`src/rtl/bus_sync_tx.sv`:
```
// Source-side sender of a toggle request/acknowledge bus crossing.
// Holds one word on req_data, flips req_tgl per word, waits for the echoed toggle.
module bus_sync_tx #(
  parameter int unsigned DATA_WIDTH = 32,
  parameter int unsigned GAP        = 0,
  parameter int unsigned TIMEOUT    = 1024,
  parameter int unsigned CNT_WIDTH  = 16
) (
  input  logic                  src_clk,
  input  logic                  src_rst,
  input  logic [DATA_WIDTH-1:0] din,
  input  logic                  din_vld,
  output logic                  din_rdy,
  output logic [DATA_WIDTH-1:0] req_data,
  output logic                  req_tgl,
  input  logic                  ack_tgl_sync,
  output logic                  done,
  output logic                  busy,
  output logic [CNT_WIDTH-1:0]  sent_cnt,
  output logic                  err_timeout,
  output logic                  err_proto,
  input  logic                  err_clr
);

  localparam int unsigned TO_W  = 16;
  localparam int unsigned GAP_W = 4;

  localparam logic [TO_W-1:0]  TO_MAX   = '1;
  localparam logic [TO_W-1:0]  TO_LAST  = TO_W'(TIMEOUT - 1);
  localparam logic [GAP_W-1:0] GAP_LOAD = GAP_W'(GAP - 1);
  localparam bit               TO_EN    = (TIMEOUT != 0);
  localparam bit               GAP_EN   = (GAP != 0);

  typedef enum logic [1:0] {
    S_IDLE     = 2'd0,
    S_WAIT_ACK = 2'd1,
    S_GAP      = 2'd2
  } state_t;

  state_t           state;
  logic [TO_W-1:0]  to_cnt;
  logic [GAP_W-1:0] gap_cnt;

  logic ack_match;
  logic to_set;
  logic proto_set;

  // The echo matching our level means the destination has captured req_data.
  assign ack_match = (ack_tgl_sync == req_tgl);
  assign to_set    = TO_EN && (state == S_WAIT_ACK) && !ack_match && (to_cnt == TO_LAST);
  assign proto_set = (state == S_IDLE) && !ack_match;

  assign din_rdy = (state == S_IDLE) && !src_rst;
  assign busy    = (state != S_IDLE);

  always_ff @(posedge src_clk) begin
    if (src_rst) begin
      state       <= S_IDLE;
      req_data    <= '0;
      req_tgl     <= 1'b0;
      done        <= 1'b0;
      sent_cnt    <= '0;
      err_timeout <= 1'b0;
      err_proto   <= 1'b0;
      to_cnt      <= '0;
      gap_cnt     <= '0;
    end else begin
      done <= 1'b0;

      // Sticky flags: a new set beats a simultaneous clear.
      err_timeout <= to_set    || (err_timeout && !err_clr);
      err_proto   <= proto_set || (err_proto   && !err_clr);

      case (state)
        S_IDLE: begin
          if (din_vld) begin
            req_data <= din;
            req_tgl  <= ~req_tgl;
            to_cnt   <= '0;
            state    <= S_WAIT_ACK;
          end
        end

        S_WAIT_ACK: begin
          if (ack_match) begin
            done     <= 1'b1;
            sent_cnt <= sent_cnt + CNT_WIDTH'(1);
            if (GAP_EN) begin
              gap_cnt <= GAP_LOAD;
              state   <= S_GAP;
            end else begin
              state   <= S_IDLE;
            end
          end else if (to_cnt != TO_MAX) begin
            to_cnt <= to_cnt + TO_W'(1);
          end
        end

        S_GAP: begin
          if (gap_cnt == '0) begin
            state <= S_IDLE;
          end else begin
            gap_cnt <= gap_cnt - GAP_W'(1);
          end
        end

        default: state <= S_IDLE;
      endcase
    end
  end

endmodule

```
`config.mk`:
```
export PLATFORM = ihp-sg13g2
export DESIGN_NAME = bus_sync_tx
export DESIGN_NICKNAME = d
export VERILOG_FILES = /design/src/rtl/bus_sync_tx.sv
export SDC_FILE = /design/constraint.sdc
export NUM_CORES = 1
export LEC_CHECK = 0
export BUFFER_PORTS_ARGS = -buffer_cell sg13g2_buf_2
export CAP_MARGIN = 40
export CELL_PAD_IN_SITES_DETAIL_PLACEMENT = 1
export CELL_PAD_IN_SITES_GLOBAL_PLACEMENT = 1
export CORE_MARGIN = 24
export CORE_UTILIZATION = 30
export DETAILED_ROUTE_END_ITERATION = 6
export PLACE_DENSITY_LB_ADDON = 0.3
export SYNTH_ARGS = -nofsm -noshare
export SYNTH_HDL_FRONTEND = slang
export SYNTH_SLANG_ARGS = --single-unit
```
`constraint.sdc`:
```
create_clock -name src_clk -period 1.8 [get_ports src_clk]
set_input_delay 0.54 -clock src_clk [delete_from_list [all_inputs] [get_ports src_clk]]
set_output_delay 0.54 -clock src_clk [all_outputs]
set_load 0.02 [all_outputs]
```
* After elaboration in Yosys (flattened, before gate mapping)
Cells that the tools add are included.
** Word-level totals
- Word-level logic and storage cells :: 55
- Flip-flop bits (word level) :: 74
- Output and inout port bits :: 54
- Bits of input ports :: 37
** Cells by class
- Add/subtract/negate cells :: 3
- Bitwise gates (word level) :: 3
- Reduce and logical (&&, ||, !) cells :: 21
- Equality and inequality tests :: 10
- Muxes and demuxes :: 9
** Operator list (number)
- 2-to-1 mux 16 bit :: 3
- adder 16 x 1 -> 16 bit (second input constant) :: 2
- one-hot mux 16 bit (2 select lines) :: 1
- == test 16 x 10 -> 1 bit (second input constant) :: 1
- inequality test 16 bit (second input constant) :: 1
- inequality test 2 bit (second input constant) :: 4
- logical AND 1 bit :: 6
- 2-to-1 mux 2 bit :: 3
- one-hot mux 2 bit (3 select lines) :: 1
- AND reduction 2 bit :: 3
- logical NOT 4 bit :: 1
- AND reduction 4 bit :: 1
- nonzero test 2 bit :: 2
- subtractor 4 x 1 -> 4 bit (second input constant) :: 1
- logical NOT 1 bit :: 3
- inverter 1 bit :: 3
- AND reduction 3 bit :: 1
- == test 2 x 1 -> 1 bit (second input constant) :: 1
- == test 2 bit (second input constant) :: 1
- logical NOT 2 bit :: 1
- logical OR 1 bit :: 2
- inequality test 2 x 1 -> 1 bit (second input constant) :: 1
- OR reduction 2 bit :: 1
- == test 1 bit :: 1
- 2-to-1 mux 1 bit :: 1

* Logic depth before layout (Yosys ltp)
Gate-level depths: netlist of run 1.
- Word-level depth :: 5
- Depth in mapped cells :: 7
- Gate-level depth less buffers :: 5

* Worst setup path after synthesis of run 1
No wires, ideal clock.
- Path type :: input to register
- From :: input port ack_tgl_sync
- To :: register to_cnt[10]
- Setup time :: 0.127 ns
- Required time :: 1.673 ns
- Buffers on the path :: 0
- Setup slack :: 0.253 ns
- Cell stages on the path :: 5
- Data arrival time :: 1.420 ns
- Cells stage by stage :: xor2_1 -> o21ai_1 -> a21o_1 -> or4_1 -> a22oi_1
** Between the ends
- Cells in the longest elaborated chain, start to end :: 3
** Ends and longest elaborated chain
- start, declared :: line 16 : input logic ack_tgl_sync,
- == test 1 bit :: line 49 : assign ack_match = (ack_tgl_sync == req_tgl);
- inequality test 2 bit (no source line)
- AND reduction 4 bit (no source line)
- end signal, assigned :: line 95 : to_cnt <= to_cnt + TO_W'(1);
- end, declared :: line 41 : logic [TO_W-1:0] to_cnt;
No other way between the ends.
A chain may end at the register's enable or synchronous reset.

* Final worst setup path of run 1
- From :: input port src_rst
- To :: output port din_rdy
** Between the ends
- Cells in the longest elaborated chain, start to end :: 2
** Ends and longest elaborated chain
- start, declared :: line 10 : input logic src_rst,
- logical NOT 1 bit :: line 53 : assign din_rdy = (state == S_IDLE) && !src_rst;
- logical AND 1 bit :: line 53
- end, declared :: line 13 : output logic din_rdy,
No other way between the ends.

==> results.yml, run 1 <==
status:
  status: "finished with violations"
  violations: "fanout limit"
setup_path:
  crit_end: "din_rdy"
  critPathLaunch: "src_rst"
  crit_fanout: 8
  critical_path.max_stage_delay_ns: 0.13
  reg2regPathDepth: 7
  reg2reg_slack_ns: 0.43
  cp.arrival_ns: 0.87
  crit_path_top_delay_cell: "buf_2"
  crit_required_ns: 1.26
  r2r-end: "to_cnt[9]"
  cp_common_cell: "buf_2"
  crit_chain: "buf_2 > nor2_1 > buf_2"
  reg2reg_from: "to_cnt[1]"
  path_class: "input port to output port"
  cp-end-kind: "output port"
  cp-start-kind: "input port"
routing:
  routed-wl-metal3_microns: 6790
  num_vias: 2979
  dr_wl_metal4_microns: 169
  drt-metal2-wl_microns: 7410
  top_layer: "Metal4"
  drtIter0Drc: 138
  routed_wl_microns: 14400
  via_per_inst: 5.31
  first_pass_iters: 5
  ant_nets: 0
  drc: 0
  wl_per_cell_microns: 25.6
die:
  die-area_sq_um: 36100
  dieWidth_microns: 190
  core_area_sq_um: 19300
  io_pins: 91
  initial_core_util: 0.314
  rows: 36
  fp.dieH_microns: 190
  tap_cells: 0
logic_synthesis:
  synth-simple-area-share: 0.252
  synth_compound_area_frac: 0.101
  synth.distinct_cells: 29
  synth-xor-area-share: 0.0480
  postSynthAreaPerCell_sq_um: 16.6
  ys.warnings.count: 1
  synthMuxAreaShare: 0.00901
  yosysSeqAreaShare: 0.559
  synthCells: 364
  syn_area_sq_um: 6040
  ys_ff_latch: 69
  synth_comb_area_leader: "simple AND/OR/NAND/NOR gates"
placed_design:
  portBuffers: 90
  dp_hpwl_microns: 11300
  post-place-ws_ns: 0.139
  place_congestion: 0.555
power:
  peakVddDrop_v: 0.0115
  internal_power_w: 0.00359
  power.leakage_nw: 678
  p_comb_frac: 0.063
  p_sw_frac: 0.176
  pwr-share-clk: 0.439
  powerDensity_nw_per_um2: 529
  p_switching_w: 0.000770
  p_seq_frac: 0.498
layout:
  diodes: 0
  seqCellArea_sq_um: 3380
  nFillCells: 1389
  syn2layout_area_growth_pct: 36.5
  multi_input_area_sq_um: 2480
  layout-drive-gt1-share: 0.200
  postLayoutCoreUtil: 0.428
  final_common_cell: "buf_2"
  final_nets: 589
  final_cell_mix: "buf_2 (93), nand2_1 (80), dfrbpq_1 (69), tiehi (69), a21oi_1 (38)"
grt:
  antenna_found_initial: 0
  grt_pass1_vias: 3260
  overflow: 0
  gr-usage-all-layers: 0.0543
  grt_max_degree: 17
  grt_pass1_wl_microns: 22200
clock_tree:
  cts_setup_buffers: 0
  cts_buffers: 17
  cts_max_path_buffers: 2
  cts.clk_slew.worst_paths_ns: 0.03
  cts-root-buf: "buf_8"
  hold_buffers: 0
  cts_tree: "done"
  cts_resized: 0
  cts-htree-levels: 4
  cts_sinks: 69
  clock_latency_ns: 0.29
timing:
  hold_viol_final: 0
  slew_headroom: 0.876
  drv_fanout: 1
  period_needed_ns: 1.41
  fin_worst_skew_ns: 0.00936
  rsz0062_at_grt: "false"
  maxSlewViolCount: 0
  max_freq_ghz: 0.707
  worst_slack_ns: 0.386
  worst_slew_pin_slew_ns: 0.311
  period_share: 0.786
  finalSetupTns_ns: 0
  setup_viol: 0
worst_hold_path:
  hold_depth: 2
  hold_path_class: "register to register"
job:
  maxCapViolations: 0
[per-layer routing]
layer,vias to the layer above,global-route usage
Metal5,-,0
Metal4,0,0
Metal3,29,0.0918
Metal2,1343,0.129
Metal1,1607,-
[cells by family (layout without fill, tap and decap cells)]
group | after synthesis | count (layout)
and+or+nand+nor | 182 | 182
DFF | 69 | 69
AOI/OAI and AO/OA | 62 | 62
buffers and inverters | 27 | 156
xor gates and xnor gates | 20 | 20
muxes | 3 | 3
other | 1 | 69
[worst min path at each step]
| stage | start | slack (ns) | end |
|---|---|---|---|
| final | req_data[30] | 0.30 | req_data[30] |
| after global routing | req_data[30] | 0.31 | req_data[30] |
| after CTS | req_data[1] | 0.30 | req_data[1] |
| after detailed placement | req_data[1] | 0.29 | req_data[1] |
| after global placement | req_data[1] | 0.28 | req_data[1] |
| after floorplan | to_cnt[10] | 0.27 | to_cnt[10] |
[final cells by class]
| type | instances | share of cell area |
|---|---|---|
| clock inverter | 11 | 0.00726 |
| clock buffer | 17 | 0.0909 |
| multi-input combinational | 267 | 0.300 |
| sequential | 69 | 0.410 |
| timing repair buffer | 117 | 0.123 |
| inverter | 11 | 0.00726 |
| tie | 69 | 0.0607 |
[power groups by stage]
stage	clock (W)	sequential, W	combinational (W)
floorplan	0	0.00222	0.000122
global placement	0	0.00219	0.000271
detailed placement	0	0.00219	0.000276
CTS	0.00195	0.00217	0.000278
global route	0.00202	0.00218	0.000311
finish	0.00191	0.00217	0.000275
[state kept, by name, summed over array words and instances (netlist names)]
register / flops
req_data: 32
sent_cnt: 16
to_cnt: 16
done: 1
err_proto: 1
err_timeout: 1
req_tgl: 1
state: 1
[worst max-delay path: cells and delay by family]
family | cells | cell delay, ns
and+or+nand+nor | 1 | 0.10
buffers and inverters | 2 | 0.24
[per-stage QoR]
| step | cell area (sq um) | cells | total power [W] | hold WS [ns] |
|---|---|---|---|---|
| floorplan | 6540 | 432 | 0.00234 | 0.272 |
| global placement | 7440 | 533 | 0.00246 | 0.285 |
| detailed placement | 7440 | 533 | 0.00247 | 0.290 |
| CTS | 8240 | 561 | 0.00441 | 0.298 |
| global route | 8240 | 561 | 0.00451 | 0.313 |
| finish | 8240 | 561 | 0.00436 | 0.296 |
[synthesized netlist by cell type]
cell type	n	area, sq um
a221oi_1	1	14.5
nor4_1	8	87.1
a21oi_1	38	345
or2_1	2	18.1
nand3_1	15	136
nor2b_1	3	27.2
nand4_1	8	87.1
xnor2_1	11	160
dfrbpq_1	69	3380
or4_1	3	43.5
inv_1	11	59.9
nand2_1	80	581
nor3_1	12	109
and4_1	2	29.0
buf_1	15	109
a22oi_1	6	65.1
o21ai_1	9	81.6
nand2b_1	1	9.07
mux2_1	3	54.4
tiehi	1	7.26
nor2_1	35	254
buf_2	1	9.07
xor2_1	9	131
a21o_1	8	102
or3_2	1	14.5
nor4_2	1	21.8
and2_1	9	81.6
nand3b_1	1	12.7
and3_1	1	12.7
Power figures use the tool's default switching activity.
==> run 2, diff against run 1 <==
==> constraint.sdc (replaced) <==
create_clock -name src_clk -period 1.3 [get_ports src_clk]
set_input_delay 0.39 -clock src_clk [delete_from_list [all_inputs] [get_ports src_clk]]
set_output_delay 0.39 -clock src_clk [all_outputs]
set_load 0.02 [all_outputs]
==> results.yml, run 2 (synthesis gave the netlist of run 1 again) <==
clock_tree:
  cts-root-buf: "buf_8"
  cts-htree-levels: 4
  cts_sinks: 69
  cts_max_path_buffers: 2
  clock_latency_ns: 0.30
  cts.clk_slew.worst_paths_ns: 0.03
  cts_tree: "done"
  cts_buffers: 17
power:
  p_sw_frac: 0.178
  pwr-share-clk: 0.436
  p_seq_frac: 0.494
  p_switching_w: 0.00108
  power.leakage_nw: 652
  p_comb_frac: 0.070
  peakVddDrop_v: 0.0150
  internal_power_w: 0.00500
  powerDensity_nw_per_um2: 703
  power.total_w: 0.00609
layout:
  reg_top3: "req_data x32, sent_cnt x16, to_cnt x16"
  final_cell_mix: "buf_2 (100), nand2_1 (79), tiehi (69)"
  largest_register_ffs: 32
  fin_cells: 601
  diodes: 0
  layout-drive-gt1-share: 0.221
  syn2layout_area_growth_pct: 43.3
  final_nets: 629
  top_register: "req_data"
  final_common_cell: "buf_2"
timing:
  worst_slew_pin_slew_ns: 0.241
  period_needed_ns: 1.24
  setup_viol: 0
  holdWs_ns: 0.257
  max_freq_ghz: 0.804
  fin_worst_skew_ns: 0.0133
  maxSlewViolCount: 0
  period_share: 0.957
  slew_headroom: 0.904
  drv_fanout: 1
  hold_viol_final: 0
die:
  initial_core_util: 0.314
  io_pins: 91
  tap_cells: 0
  rows: 36
  dieWidth_microns: 190
  die-area_sq_um: 36100
  core_area_sq_um: 19300
  fp.dieH_microns: 190
grt:
  gr-usage-all-layers: 0.0580
  grt_pass1_vias: 3357
  grt_max_degree: 17
  antenna_found_initial: 0
  overflow: 0
  grt_pass1_wl_microns: 23300
placed_design:
  place_inst: 570
  portBuffers: 90
  dp_hpwl_microns: 12300
  place_congestion: 0.562
routing:
  routed-wl-metal3_microns: 7030
  dr_wl_metal4_microns: 125
  drc: 0
  drtIter0Drc: 158
  via_per_inst: 5.15
  drt-metal2-wl_microns: 8140
  num_vias: 3093
  routed_wl_microns: 15300
  first_pass_iters: 4
  ant_nets: 0
  wl_per_cell_microns: 25.5
setup_path:
  crit_chain: "nand4_1 > buf_2 > or4_1 > buf_1 > nor4_1 > a21o_1"
  cp_top_family: "simple AND/OR/NAND/NOR gates"
  crit_required_ns: 1.48
  cp.arrival_ns: 1.43
  crit_path_top_delay_cell: "or4_1"
  critical_path.max_stage_delay_ns: 0.28
  cp-start-kind: "register"
  path_class: "register to register"
  crit_fanout: 4
  critical_path_buf_inv_count: 2
  cp-end-kind: "register"
worst_hold_path:
  hold_path_class: "input port to register"
status:
  status: "finished with violations"
  violations: "fanout limit"
job:
  maxCapViolations: 0
==> run 2: cell types whose count changed in the layout (fill, tap and decap cells not counted), sizes merged <==
cell,before,now
buf,134,174
==> run 2: cell type report <==
cell class              count  area [sq um]
multi-input cells         267          2530
flip-flops and latches     69          3380
fillers                  1389         10600
repair buffers            157          1370
inverters                  11          61.7
clock inverters            11          59.9
tie cells                  69           501
clock buffers              17           749
==> run 2: power groups by stage <==
stage / Combinational (W) / Clock [W] / Sequential (W)
finish: 0.000428 / 0.00266 / 0.00300
global placement: 0.000412 / 0 / 0.00303
CTS: 0.000425 / 0.00270 / 0.00300
floorplan: 0.000169 / 0 / 0.00307
detailed placement: 0.000422 / 0 / 0.00303
global route: 0.000476 / 0.00281 / 0.00301
==> run 2: path summary, 6_finish.rpt <==
kind	endpoint	cells past startpoint	startpoint	slack, ns
hold reg to reg	req_data[0]	2	req_data[0]	0.30
setup reg to reg	to_cnt[12]	6	to_cnt[9]	0.06
setup / recovery	to_cnt[12]	6	to_cnt[9]	0.06
hold / removal	req_data[8]	3	din[8]	0.26
==> run 2: stage by stage <==
step	util	cell area, sq um	setup WS [ns]	setup TNS [ns]
CTS	0.446	8590	0.00337	0
floorplan	-	6560	-0.0615	-0.487
global placement	0.404	7780	-0.102	-1.62
global route	0.449	8660	-0.00355	-0.00392
detailed placement	0.404	7780	-0.162	-2.63
finish	0.449	8660	0.0560	0
==> run 2: per-layer routing <==
layer | global-route usage | up-vias | share of wire
Metal5 | 0 | - | 0
Metal4 | 0 | 0 | 0.0082
Metal3 | 0.0940 | 27 | 0.46
Metal2 | 0.143 | 1369 | 0.53
Metal1 | - | 1697 | -
==> run 2: repair_timing <==
| item | in CTS | in global routing |
|---|---|---|
| hold buffers | 0 | 0 |
| setup endpoints to repair | 1 | 19 |
| setup buffers | 0 | 3 |
| pin swaps | 0 | 6 |
| resized for setup | 1 | 10 |
| endpoints found under the hold margin | 0 | 0 |
==> run 2: tightest hold or removal path: stages <==
cell,delay (ns)
buf_2,0.06
nand2_1,0.03
a21oi_1,0.05
==> run 3, diff against run 2 <==
--- a/config.mk
+++ b/config.mk
@@ -13,6 +13,7 @@
 export CORE_UTILIZATION = 30
 export DETAILED_ROUTE_END_ITERATION = 6
 export PLACE_DENSITY_LB_ADDON = 0.3
+export REMOVE_ABC_BUFFERS = 1
 export SYNTH_ARGS = -nofsm -noshare
 export SYNTH_HDL_FRONTEND = slang
 export SYNTH_SLANG_ARGS = --single-unit
==> results.yml, run 3 (synthesis gave the netlist of run 1 again) <==
routing:
  via_per_inst: 5.11
  num_vias: 3075
  first_pass_iters: 4
  wl_per_cell_microns: 25.2
  drtIter0Drc: 168
  drc: 0
  routed_wl_microns: 15200
  ant_nets: 0
grt:
  grt_max_degree: 17
  gr-usage-all-layers: 0.0581
  metal3_usage: 0.0919
  grt.metal2_usage: 0.146
  gr-usage-metal4: 0
  grt_pass1_wl_microns: 23500
  grt_pass1_vias: 3403
  antenna_found_initial: 0
  overflow: 0
  grt.busiest_layer: "Metal2"
layout:
  final_nets: 630
  diodes: 0
  largest_register_ffs: 32
  reg_top3: "req_data x32, sent_cnt x16, to_cnt x16"
  nFillCells: 1364
  final_common_cell: "buf_2"
  final_cell_mix: "buf_2 (98), nand2_1 (79), dfrbpq_1 (69), tiehi (69), buf_1 (55)"
  seqCellArea_sq_um: 3380
  top_register: "req_data"
  syn2layout_area_growth_pct: 42.7
  layout-drive-gt1-share: 0.208
  multi_input_area_sq_um: 2500
setup_path:
  critical_path.max_stage_delay_ns: 0.22
  path_class: "register to register"
  cp-start-kind: "register"
  crit_path_top_delay_cell: "dfrbpq_1"
  crit_fanout: 5
  crit_required_ns: 1.48
  crit_chain: "nand3_1 > buf_4 > nor4_1 > a21o_1 > buf_1 > and2_1 > mux2_1"
  cp-end-kind: "register"
  cp.arrival_ns: 1.40
placed_design:
  dp_hpwl_microns: 12000
  place_congestion: 0.538
  post-place-ws_ns: -0.189
  portBuffers: 90
clock_tree:
  hold_buffers: 0
  cts_sinks: 69
  cts.clk_slew.worst_paths_ns: 0.03
  cts-htree-levels: 4
  cts-root-buf: "buf_8"
  cts_buffers: 17
  cts_max_path_buffers: 2
  cts_tree: "done"
  clock_latency_ns: 0.29
timing:
  slew_headroom: 0.903
  holdWs_ns: 0.272
  worst_slew_pin_slew_ns: 0.244
  max_freq_ghz: 0.816
  period_share: 0.942
  fin_worst_skew_ns: 0.00826
  drv_fanout: 1
  maxSlewViolCount: 0
  period_needed_ns: 1.23
  rsz0062_at_grt: "false"
  finalSetupTns_ns: 0
  worst_slack_ns: 0.0749
  hold_viol_final: 0
  setup_viol: 0
status:
  status: "finished with violations"
  violations: "fanout limit"
job:
  maxCapViolations: 0
worst_hold_path:
  hold_path_class: "input port to register"
die:
  fp.dieH_microns: 190
  io_pins: 91
  tap_cells: 0
  rows: 36
  die-area_sq_um: 36100
  initial_core_util: 0.314
  dieWidth_microns: 190
  core_area_sq_um: 19300
power:
  powerDensity_nw_per_um2: 704
  peakVddDrop_v: 0.0145
  power.leakage_nw: 654
## run 3: changes by cell type in the layout (fill, tap and decap cells not counted), sizes merged
cell  before  now
buf      174  175
## run 3: power by group
group | total (W) | switching (W) | internal (W)
sequential | 0.00300 | 0.0000287 | 0.00297
combinational | 0.000429 | 0.000264 | 0.000164
clock | 0.00264 | 0.000773 | 0.00186
## run 3: timing repair
action	CTS	global route
setup buffers	0	8
setup endpoints to repair	0	20
gates resized for setup	0	5
## run 3: final timing paths
check,start,endpoint,slack [ns],cells after the start
setup / recovery,to_cnt[4],to_cnt[0],0.07,7
setup reg to reg,to_cnt[4],to_cnt[0],0.07,7
hold / removal,din[25],req_data[25],0.27,3
hold reg to reg,req_data[8],req_data[8],0.29,2
## run 3: routing by layer
layer	wire, microns	vias to the layer above
Metal1	-	1696
Metal2	8320	1353
Metal3	6740	26
Metal4	129	0
Metal5	0	-
## run 3: stage by stage
stage / instance area [sq um] / util / std cells / power [W]
after floorplan: 6420 / - / 416 / 0.00322
after global placement: 7710 / 0.400 / 566 / 0.00344
after detailed placement: 7710 / 0.400 / 566 / 0.00345
after CTS: 8520 / 0.442 / 594 / 0.00612
after global routing: 8620 / 0.447 / 602 / 0.00627
final: 8620 / 0.447 / 602 / 0.00607
## run 3: worst max-delay path, delay by kind of cell, from the launching register on
kind / cells / cell delay, ns
buffers and inverters: 2 / 0.19
AOI/OAI and AO/OA: 1 / 0.21
muxes: 1 / 0.09
DFF: 1 / 0.22
and+or+nand+nor: 3 / 0.39
## run 3: area by class of cell
cell class,count,area share
inverters,11,0.00694
multi-input cells,267,0.290
tie cells,69,0.0581
clock inverters,11,0.00694
repair buffers,158,0.159
flip-flops and latches,69,0.392
clock buffers,17,0.0869
